File: src/rtl/clk_set_ctrl_pkg.sv
// Shared types and helpers for the RTC time-base / time-set controller.
// State encodings double as the externally visible mode value.
package clk_set_ctrl_pkg;

    localparam int unsigned TIME_W = 6;

    typedef enum logic [1:0] {
        ST_RUN     = 2'd0,
        ST_SET_MIN = 2'd1,
        ST_SET_SEC = 2'd2
    } state_t;

    // Modular step of an edit field: up wraps max_val->0, down wraps 0->max_val.
    function automatic logic [TIME_W-1:0] wrap_step(input logic [TIME_W-1:0] val,
                                                    input logic              up,
                                                    input logic [TIME_W-1:0] max_val);
        logic [TIME_W-1:0] res;
        if (up) begin
            res = (val >= max_val) ? '0 : val + TIME_W'(1);
        end else begin
            res = (val == '0) ? max_val : val - TIME_W'(1);
        end
        return res;
    endfunction

endpackage

File: src/rtl/clk_set_prescaler.sv
// Terminal-count divider: counts 0..DIV-1 while clr is low, held at 0 while clr is high.
// wrap_c is high during the last count of each period.
module clk_set_prescaler #(
    parameter int unsigned DIV = 8
) (
    input  logic clk,
    input  logic reset_n,
    input  logic clr,
    output logic wrap_c
);

    localparam int unsigned CNT_W = (DIV > 1) ? $clog2(DIV) : 1;
    localparam logic [CNT_W-1:0] LAST = CNT_W'(DIV - 1);

    logic [CNT_W-1:0] count;

    assign wrap_c = (count == LAST) && !clr;

    always_ff @(posedge clk or negedge reset_n) begin
        if (!reset_n) begin
            count <= '0;
        end else if (clr || (count == LAST)) begin
            count <= '0;
        end else begin
            count <= count + CNT_W'(1);
        end
    end

endmodule

File: src/rtl/clk_set_ctrl.sv
// RTC time-base and time-set controller: 1 Hz enable, RUN/SET_MIN/SET_SEC editing, load strobe.
// Optional field blink output enabled by defining CLK_SET_BLINK_EN.
module clk_set_ctrl
    import clk_set_ctrl_pkg::*;
#(
    parameter int unsigned TICK_DIV = 100_000_000,
    parameter int unsigned MAX_VAL  = 59
) (
    input  logic              clk,
    input  logic              reset_n,
    input  logic              btn_mode,
    input  logic              btn_inc,
    input  logic              btn_dec,
    input  logic [TIME_W-1:0] cur_seconds,
    input  logic [TIME_W-1:0] cur_minutes,
    output logic              tick_1hz,
    output logic              load,
    output logic [TIME_W-1:0] load_seconds,
    output logic [TIME_W-1:0] load_minutes,
    output logic [1:0]        mode
`ifdef CLK_SET_BLINK_EN
    ,
    output logic              blink
`endif
);

    localparam logic [TIME_W-1:0] MAX_T = TIME_W'(MAX_VAL);

    state_t            state;
    logic [TIME_W-1:0] edit_sec;
    logic [TIME_W-1:0] edit_min;
    logic              tick_clr_c;
    logic              tick_wrap_c;
    logic              edit_c;

    // Hold the time base outside RUN, including the edge that leaves RUN.
    assign tick_clr_c = (state != ST_RUN) || btn_mode;
    assign edit_c     = (btn_inc ^ btn_dec) && !btn_mode && (state != ST_RUN);
    assign mode       = state;

    clk_set_prescaler #(.DIV(TICK_DIV)) u_tick_div (
        .clk     (clk),
        .reset_n (reset_n),
        .clr     (tick_clr_c),
        .wrap_c  (tick_wrap_c)
    );

    always_ff @(posedge clk or negedge reset_n) begin
        if (!reset_n) begin
            state        <= ST_RUN;
            edit_sec     <= '0;
            edit_min     <= '0;
            tick_1hz     <= 1'b0;
            load         <= 1'b0;
            load_seconds <= '0;
            load_minutes <= '0;
        end else begin
            load     <= 1'b0;
            tick_1hz <= tick_wrap_c;
            if (btn_mode) begin
                // Mode button wins over any simultaneous inc/dec.
                case (state)
                    ST_RUN: begin
                        state    <= ST_SET_MIN;
                        edit_sec <= cur_seconds;
                        edit_min <= cur_minutes;
                    end
                    ST_SET_MIN: state <= ST_SET_SEC;
                    ST_SET_SEC: begin
                        state        <= ST_RUN;
                        load         <= 1'b1;
                        load_seconds <= edit_sec;
                        load_minutes <= edit_min;
                    end
                    default: state <= ST_RUN;
                endcase
            end else if (edit_c) begin
                case (state)
                    ST_SET_MIN: edit_min <= wrap_step(edit_min, btn_inc, MAX_T);
                    ST_SET_SEC: edit_sec <= wrap_step(edit_sec, btn_inc, MAX_T);
                    default: ;
                endcase
            end
        end
    end

`ifdef CLK_SET_BLINK_EN
    logic blink_clr_c;
    logic blink_wrap_c;

    // Restart on any state change or edit so the new value is shown at once.
    assign blink_clr_c = (state == ST_RUN) || btn_mode || edit_c;

    clk_set_prescaler #(.DIV(TICK_DIV / 4)) u_blink_div (
        .clk     (clk),
        .reset_n (reset_n),
        .clr     (blink_clr_c),
        .wrap_c  (blink_wrap_c)
    );

    always_ff @(posedge clk or negedge reset_n) begin
        if (!reset_n) begin
            blink <= 1'b0;
        end else if (blink_clr_c) begin
            blink <= 1'b0;
        end else if (blink_wrap_c) begin
            blink <= ~blink;
        end
    end
`endif

endmodule

File: config.mk
export PLATFORM = asap7
export DESIGN_NAME = clk_set_ctrl
export DESIGN_NICKNAME = d
export VERILOG_FILES = /design/src/rtl/clk_set_ctrl_pkg.sv /design/src/rtl/clk_set_prescaler.sv /design/src/rtl/clk_set_ctrl.sv
export SDC_FILE = /design/constraint.sdc
export NUM_CORES = 1
export LEC_CHECK = 0
export BUFFER_PORTS_ARGS = -buffer_cell BUFx2_ASAP7_75t_R
export CORE_ASPECT_RATIO = 0.9
export CORE_UTILIZATION = 40
export CORNER = TC
export CTS_CLUSTER_DIAMETER = 40
export DETAILED_ROUTE_END_ITERATION = 6
export GPL_TIMING_DRIVEN = 1
export PLACE_DENSITY_LB_ADDON = 0.05
export SYNTH_ARGS = -nofsm -noshare
export SYNTH_HDL_FRONTEND = slang
export SYNTH_HIERARCHICAL = 1
export SYNTH_MINIMUM_KEEP_SIZE = 0
export SYNTH_SLANG_ARGS = --single-unit
File: constraint.sdc
# times in ps, capacitances in fF
create_clock -name clk -period 902 [get_ports clk]
set_input_delay 45.1 -clock clk [delete_from_list [all_inputs] [get_ports clk]]
set_output_delay 45.1 -clock clk [all_outputs]
set_load 0.5 [all_outputs]
==> impl_metrics.yaml, run 1 <==
synth:
  syn_area_per_cell_sq_um: 0.1430
  synth_area_leaders: "DFFASRHQNx1 (44%), NAND2x1 (5.8%), OA21x2 (5.2%)"
  synthAdderAreaFrac_pct: 0
  yosys.area_share.simple_pct: 25.35
  synth_top_area_cell: "DFFASRHQNx1"
  synth_xor_area_share_pct: 4.462
  netlist_area_sq_um: 47.05
  yosysSeqAreaShare_pct: 44.31
  yosysWarnings: 33
  ys_ff_latch: 55
  synth_comb_area_leader: "simple AND/OR/NAND/NOR gates"
  yosys.area.top_type_share_pct: 44.31
  synthDistinctLibCells: 36
  netlist_instances: 329
  synth_compound_area_share_pct: 18.81
cts:
  path_clk_slew_ps: 30
  cts-root-buf: "BUFx4"
  cts_setup_buffers: 0
  cts-resized-gates: 0
  cts_buffers: 5
  clk_latency_ps: 61
  cts_sinks: 55
  cts_tree: "built"
  cts.path.max_buffers: 2
  hold_buffers: 0
  cts_htree_levels: 2
global_routing:
  grt_max_degree: 56
  grt_pass1_vias: 3041
  grt_use_total_pct: 7.043
  gr-total-overflow: 0
  grt_pass1_wl_um: 1462
timing:
  hold_violations: 0
  slew_viol_final: 0
  hold_ws_ps: 5.208
  setup_tns_ps: 0
  rsz0062_at_grt: "no"
  worst_pin_slew_ps: 254.0
  setup_violations: 0
  setup_ws_ps: 533.6
  relSlewSlack_pct: 20.64
  finClkSkew_ps: 3.618
  layout_min_cycle_time_ps: 368.4
  fmax_mhz: 2714
  fin_crit_sh_pct: 40.85
pwr:
  power_frac_seq_pct: 41.0
  p_per_area_nw_per_um2: 5016
  p_leak_nw: 33.58
  p_switching_uw: 102.2
  p_sw_share_pct: 38.51
  comb_power_share_pct: 43.8
  cellInternalPower_uw: 163.2
  p_clk_share_pct: 15.2
  peakVddDrop_mv: 1.192
cells_and_area:
  fin_nets: 421
  diodes: 0
  fillers: 601
  drive_above_1_share_pct: 28.40
  final_area_sq_um: 52.91
  syn_to_final_growth_pct: 12.46
place:
  detailed_place_hpwl_um: 632.3
  gp_congestion: 0.5302
  port_buffers: 32
  placed_cell_area_sq_um: 52.04
  place_ws_ps: 542.9
setup_path:
  critPathKind: "reg -> reg"
  cp_max_fo: 24
  slowest_stage: "DFFASRHQNx1"
  path_cells: "OR5x1 -> OR4x2 -> NOR2x2 -> AOI21x1 -> OA211x2"
  crit_arrival_ps: 425
  critPathMaxStageDelay_ps: 79
  required_ps: 958
  worstSetupStartpointType: "flop"
  critPathCaptureType: "flop"
floorplan:
  fp.dieArea_sq_um: 165.1
  die_x_um: 13.43
  core_area_sq_um: 113.8
  start_util_pct: 41.34
  die_h_um: 12.29
  std_cell_rows: 37
  ios: 33
route:
  wl_per_cell_um: 1.887
  firstDrtPassIters: 4
  ant_nets: 0
  route.detailed.drc: 0
  vias: 3283
  routed_wl_um: 904
  drt_iter0_markers: 84
  vias_per_cell: 6.854
outcome:
  run_status: "finished clean"
job:
  maxCapViolCount: 0
min_path:
  hold_path.class: "in -> reg"
==> Yosys cell counts, drive strengths merged <==
library cell  instances
NAND3                 1
OA211                13
AO21                 20
XNOR2                 6
DFFASRHQN            55
AOI21                 4
OR5                   4
AOI22                 1
AOI211                1
AND2                 12
AND5                  3
OA21                 24
INV                  32
NOR2                  6
NAND2                31
AO32                  1
OR4                  16
OR3                  19
OR2                   9
AND4                  5
AND3                 22
AO221                 4
TIEHI                 2
XOR2                  7
BUF                  17
OAI21                14
==> layout by cell type, fill, tap and decap left out, drive strengths merged <==
master	count
AND5	3
NOR2	6
OR3	19
AOI21	4
AND2	12
AND3	22
AO32	1
OAI21	14
NAND3	1
AO221	4
AO21	20
OR2	9
OR5	4
BUF	39
INV	33
DFFASRHQN	55
OA21	24
NAND2	31
AOI22	1
AND4	5
XOR2	7
OA211	13
XNOR2	6
TIEHI	55
AOI211	1
OR4	16
==> power groups by stage <==
stage	logic, mW	clock network, mW	registers [mW]
2_1_floorplan	0.123	0	0.0935
4_1_cts	0.117	0.0416	0.109
3_3_place_gp	0.116	0	0.111
6_report	0.116	0.0403	0.109
3_5_place_dp	0.116	0	0.111
5_1_grt	0.123	0.0436	0.111
==> layout make-up <==
class                      count  area (sq um)  share of cell area (%)
tap                           74         2.158                   4.078
multi-input combinational    223         22.88                   43.24
sequential                    55         20.85                   39.40
clock inverter                 1       0.08748                  0.1653
tie                           55         2.406                   4.547
timing repair buffer          32         2.333                   4.409
inverter                      32         1.414                   2.673
clock buffer                   7        0.7873                   1.488
==> kinds of logic after synthesis <==
kind of cell | count (synthesis)
AOI/OAI and AO/OA | 82
xor gates and xnor gates | 13
buffers and inverters | 49
DFF | 55
other | 2
and+or+nand+nor | 128
==> critical path: cells and delay by family (launching register included) <==
kind | cells | cell delay, ps
AND/OR/NAND/NOR | 3 | 151
flip-flops | 1 | 79
AO/OA/AOI/OAI | 2 | 127
==> layer usage <==
layer | up-vias | global-route usage, % | wire length [um]
M3 | 133 | 13.35 | 437
M6 | 0 | 0 | 0
M5 | 0 | 2.089 | 23
M1 | 1241 | - | -
M4 | 21 | 2.136 | 57
M7 | - | 0 | 0
M2 | 1888 | 17.08 | 386
==> metrics by stage <==
step	utilization, %	power, mW	instances
detailed placement	45.72	0.2272	471
floorplan	-	0.2165	382
CTS	46.48	0.2673	479
global route	46.48	0.2783	479
finish	46.48	0.2654	479
global placement	45.72	0.2267	471
==> registers in the layout, indices dropped and copies added (netlist names) <==
register and count:
mode 2, load 1, u_tick_div/count 27, edit_min 6, load_minutes 6, load_seconds 6, edit_sec 6, tick_1hz 1
==> worst paths after layout <==
path / cells after the start / from / end / slack, ps
worst max register to register: 5 / u_tick_div/count[0] / u_tick_div/count[16] / 534
worst max-delay path: 5 / u_tick_div/count[0] / u_tick_div/count[16] / 534
min in group asynchronous: 1 / reset_n / u_tick_div/count[1] / 28
worst min register to register: 2 / u_tick_div/count[4] / u_tick_div/count[4] / 70
worst min-delay path: 3 / cur_minutes[5] / edit_min[5] / 5
max in group asynchronous: 1 / reset_n / u_tick_div/count[15] / 819
(Power assumes the default switching activity.)
==> run 2: changes to the inputs <==
- clock period: 902 -> 303 ps (I/O delays scaled with it)
==> run 2 against run 1 <==
The run now ends with setup timing unresolved; core utilization rose by 4.3 points; first-iteration DRC count shrank 35%; worst hold slack worse by 4.4 ps; combinational power grew to 3.7 times the previous value; non-clock buffer count up 55; count of clock-buffer cells in the layout increased by 1; largest cell class unchanged.
==> impl_metrics.yaml, run 2 (synthesized netlist as in run 1, its figures left out) <==
outcome:
  violations: "setup timing"
  run_status: "finished with violations"
min_path:
  hold_path.class: "in -> reg"
  holdPathEnd: "edit_min[5]"
  hold_depth: 3
  hold_start: "btn_mode"
global_routing:
  use_m2_pct: 18.64
  grt_pass1_vias: 3280
  grt.m4_usage_pct: 2.039
  use_m3_pct: 14.31
  busiest_layer: "M2"
  grt_use_total_pct: 7.479
  gr-total-overflow: 0
  grt_max_degree: 30
  grt_pass1_wl_um: 1574
floorplan:
  fp.dieArea_sq_um: 165.1
  core_area_sq_um: 113.8
  die_x_um: 13.43
  start_util_pct: 41.34
  std_cell_rows: 37
  die_h_um: 12.29
  ios: 33
cts:
  path_clk_slew_ps: 30
  cts-root-buf: "BUFx4"
  cts_htree_levels: 2
  cts.path.max_buffers: 2
  clk_latency_ps: 60
  cts_sinks: 55
  cts_buffers: 5
  cts_tree: "built"
setup_path:
  rr_endpoint: "u_tick_div/count[21]"
  critPathKind: "reg -> reg"
  reg2reg_depth: 5
  critPathMaxStageDelay_ps: 64
  r2r-start: "u_tick_div/count[3]"
  worstSetupStartpointType: "flop"
  required_ps: 345
  path_cells: "OR5x1 -> OR4x1 -> OR4x2 -> NAND2x1 -> AND3x1"
  crit_arrival_ps: 346
  worst-r2r-setup-slack_ps: -0.7
  critPathCaptureType: "flop"
  cp_max_fo: 7
  slowest_stage: "DFFASRHQNx1"
route:
  vias: 3504
  ant_nets: 0
  wl_per_cell_um: 1.809
  firstDrtPassIters: 2
  drt_iter0_markers: 55
  vias_per_cell: 6.562
  route.detailed.drc: 0
  routed_wl_um: 966
place:
  place_ws_ps: -12.49
  place_inst: 504
  port_buffers: 32
  gp_congestion: 0.5409
  placed_cell_area_sq_um: 55.04
  detailed_place_hpwl_um: 707.1
timing:
  rsz0062_at_grt: "yes"
  layout_min_cycle_time_ps: 303.7
  relSlewSlack_pct: 63.09
  fin_crit_sh_pct: 100.2
  setup_ws_ps: -0.6958
  setup_violations: 1
  slew_viol_final: 0
  fmax_mhz: 3293
  worst_pin_slew_ps: 118.1
  finClkSkew_ps: 4.132
  hold_ws_ps: 0.7726
  setup_tns_ps: -0.6958
  hold_violations: 0
pwr:
  cellInternalPower_uw: 528.5
  p_per_area_nw_per_um2: 14550
  peakVddDrop_mv: 4.164
  p_clk_share_pct: 14.7
  comb_power_share_pct: 51.2
  p_switching_uw: 311.7
  p_leak_nw: 41.94
  power_frac_seq_pct: 34.1
  p_total_uw: 840.3
  p_sw_share_pct: 37.10
cells_and_area:
  fin_nets: 476
  largest_register_ffs: 27
  final_cell_mix: "DFFASRHQNx1 (55), TIEHIx1 (55), BUFx2 (47), BUFx3 (38)"
  final_util_pct: 50.75
  drive_above_1_share_pct: 37.17
  layout.cells.non_filler: 534
  diodes: 0
  syn_to_final_growth_pct: 22.78
  regMostFlops: "u_tick_div/count"
  final_area_sq_um: 57.77
  fillers: 625
job:
  maxCapViolCount: 0
-- run 2: cell types whose count changed in the layout (fill, tap and decap cells not counted), sizes merged --
cell / before / now
BUF: 39 / 95
INV: 33 / 32
-- run 2: critical path: cells and delay by family (launching register included) --
family | cells | cell delay, ps
flip-flops | 1 | 64
AND/OR/NAND/NOR | 5 | 221
-- run 2: per-layer routing --
| layer | vias to the layer above | share of wire (%) | wire, um |
|---|---|---|---|
| M1 | 1350 | - | - |
| M2 | 1998 | 44 | 429 |
| M3 | 136 | 47 | 455 |
| M4 | 20 | 6.4 | 62 |
| M5 | 0 | 2.0 | 19 |
| M6 | 0 | 0 | 0 |
| M7 | - | 0 | 0 |
-- run 2: power by group through the flow --
stage | Sequential [mW] | Combinational [mW] | Clock [mW]
3_3_place_gp | 0.292 | 0.424 | 0
4_1_cts | 0.287 | 0.430 | 0.126
6_report | 0.287 | 0.430 | 0.123
3_5_place_dp | 0.293 | 0.425 | 0
2_1_floorplan | 0.278 | 0.366 | 0
5_1_grt | 0.292 | 0.455 | 0.131
-- run 2: what timing repair did --
action                     CTS  global route
pin swaps                    5             7
gates resized for setup      1             2
hold endpoints to repair    35             0
cloned                       0             0
setup endpoints to repair    8            12
hold buffers                14             0
setup buffers                3             5
-- run 2: layout make-up --
type	count	area [sq um]	area share (%)
multi-input cells	223	22.89	39.63
repair buffers	87	7.115	12.32
well taps	74	2.158	3.735
inverters	32	1.414	2.448
tie cells	55	2.406	4.165
flip-flops and latches	55	20.85	36.09
clock buffers	8	0.9331	1.615
-- run 2: worst max-delay path by stage --
stage,cells after the start,to,slack [ps],from
floorplan,6,u_tick_div/count[26],-11,u_tick_div/count[1]
global placement,5,u_tick_div/count[26],-10,u_tick_div/count[4]
detailed placement,5,u_tick_div/count[26],-12,u_tick_div/count[3]
CTS,5,u_tick_div/count[26],1,u_tick_div/count[4]
global route,5,u_tick_div/count[26],-10,u_tick_div/count[1]
finish,5,u_tick_div/count[21],-0.7,u_tick_div/count[3]
==> run 3: changes to the inputs <==
- CTS_BUF_LIST: default -> BUFx8_ASAP7_75t_R
==> run 3 against run 2 <==
The flow still finishes with violations (setup timing); sequential power barely moved; via count fell by 0.29%; worst hold slack improved by 0.47 ps; combinational power barely moved; final area fell by 1.5%; fmax barely moved; clock skew fell by 1.2 ps; flip-flop and latch count did not move; worst setup slack improved by 0.24 ps; critical path depth did not move; total power rose by 2.9%; cell count fell by 3.0%; critical path type unchanged.
==> impl_metrics.yaml, run 3 (synthesized netlist as in run 1, its figures left out) <==
global_routing:
  grt_pass1_vias: 3209
  gr-total-overflow: 0
  grt_use_total_pct: 7.436
  grt_pass1_wl_um: 1556
  grt_max_degree: 30
cts:
  cts_tree: "built"
  path_clk_slew_ps: 20
  cts_htree_levels: 2
  clk_latency_ps: 50
  cts_sinks: 55
  cts.path.max_buffers: 2
  cts-root-buf: "BUFx8"
  cts_buffers: 5
route:
  ant_nets: 0
  vias: 3494
  wl_per_cell_um: 1.873
  drt_iter0_markers: 47
  route.detailed.drc: 0
  routed_wl_um: 970
  vias_per_cell: 6.745
  firstDrtPassIters: 2
setup_path:
  cp_max_fo: 7
  reg2reg_depth: 5
  critPathMaxStageDelay_ps: 68
  path_depth: 5
  worstSetupStartpointType: "flop"
  critPathCaptureType: "flop"
  critPathKind: "reg -> reg"
  required_ps: 336
  path_cells: "OR5x1 -> OR4x1 -> OR4x2 -> OAI21x1 -> AND3x2"
  slowest_stage: "DFFASRHQNx1"
  timing.critical_path.buf_inv: 0
  critical_path.top_delay_family: "simple AND/OR/NAND/NOR gates"
  crit_arrival_ps: 337
timing:
  setup_ws_ps: -0.4564
  hold_violations: 0
  slew_viol_final: 0
  hold_ws_ps: 1.247
  relSlewSlack_pct: 58.92
  finClkSkew_ps: 2.975
  setup_violations: 1
  worst_pin_slew_ps: 131.4
  fmax_mhz: 3295
  fin_crit_sh_pct: 100.2
  layout_min_cycle_time_ps: 303.5
  setup_tns_ps: -0.4564
  rsz0062_at_grt: "yes"
cells_and_area:
  final_area_sq_um: 56.88
  drive_above_1_share_pct: 34.46
  layout.cells.non_filler: 518
  syn_to_final_growth_pct: 20.89
  diodes: 0
  regMostFlops: "u_tick_div/count"
  final_cell_mix: "DFFASRHQNx1 (55), TIEHIx1 (55), BUFx2 (34), BUFx3 (33), INVx1 (32)"
  fillers: 612
  multi_input_area_sq_um: 23.01
  largest_register_ffs: 27
  fin_nets: 460
  seqCellArea_sq_um: 20.85
floorplan:
  std_cell_rows: 37
  ios: 33
  die_h_um: 12.29
  die_x_um: 13.43
  fp.dieArea_sq_um: 165.1
  start_util_pct: 41.34
  core_area_sq_um: 113.8
pwr:
  peakVddDrop_mv: 4.373
  p_per_area_nw_per_um2: 15200
  p_leak_nw: 40.63
place:
  placed_cell_area_sq_um: 55.04
  place_ws_ps: -12.49
  gp_congestion: 0.5409
  port_buffers: 32
  detailed_place_hpwl_um: 707.1
  place_inst: 504
outcome:
  run_status: "finished with violations"
  violations: "setup timing"
min_path:
  hold_path.class: "in -> async"
job:
  maxCapViolCount: 0
[run 3: cell types whose count changed in the layout (fill, tap and decap cells not counted)]
cell     change
AOI21x1      +1
BUFx2       -13
BUFx3        -5
BUFx4        -5
BUFx4f       +1
BUFx6f       -1
BUFx8        +5
INVx1        +1
[run 3: final cells by class]
cell class | count | area share (%)
multi-input combinational | 224 | 40.45
sequential | 55 | 36.66
timing repair buffer | 70 | 10.15
tie | 55 | 4.230
tap | 74 | 3.794
inverter | 32 | 2.487
clock buffer | 7 | 2.153
clock inverter | 1 | 0.07690
[run 3: routing by layer]
metal,vias up,wire [um],global-route usage [%]
M3,144,451,13.99
M1,1320,-,-
M7,-,0,0
M2,2010,432,18.73
M5,0,18,1.758
M6,0,0,0
M4,20,68,2.087
[run 3: final timing paths]
kind	from	endpoint	slack (ps)
worst max-delay path	u_tick_div/count[3]	u_tick_div/count[26]	-0.5
worst min-delay path	reset_n	load_seconds[3]	1
worst max register to register	u_tick_div/count[3]	u_tick_div/count[26]	-0.5
worst min register to register	load_minutes[1]	load_minutes[1]	72
max in group asynchronous	reset_n	edit_min[3]	219
min in group clk	cur_seconds[0]	edit_sec[0]	4
[run 3: power breakdown]
part           switching (mW)  internal (mW)  total [mW]  leakage, nW
logic                   0.198          0.229       0.427         30.1
registers              0.0452          0.242       0.288         8.87
clock network          0.0704         0.0792       0.150         1.70
[run 3: timing repair]
action / 4_1_cts / 5_1_grt
setup buffers: 2 / 1
endpoints found under the hold margin: 27 / 0
pin swaps: 2 / 5
gates resized for setup: 1 / 1
endpoints found under the setup margin: 7 / 12
hold buffers: 2 / 0
gates cloned: 0 / 1
[run 3: stage by stage]
stage | util, % | power (mW)
finish | 49.97 | 0.8643
global route | 49.97 | 0.9025
CTS | 49.76 | 0.8678
global placement | 48.35 | 0.7162
detailed placement | 48.35 | 0.7186
floorplan | - | 0.6446
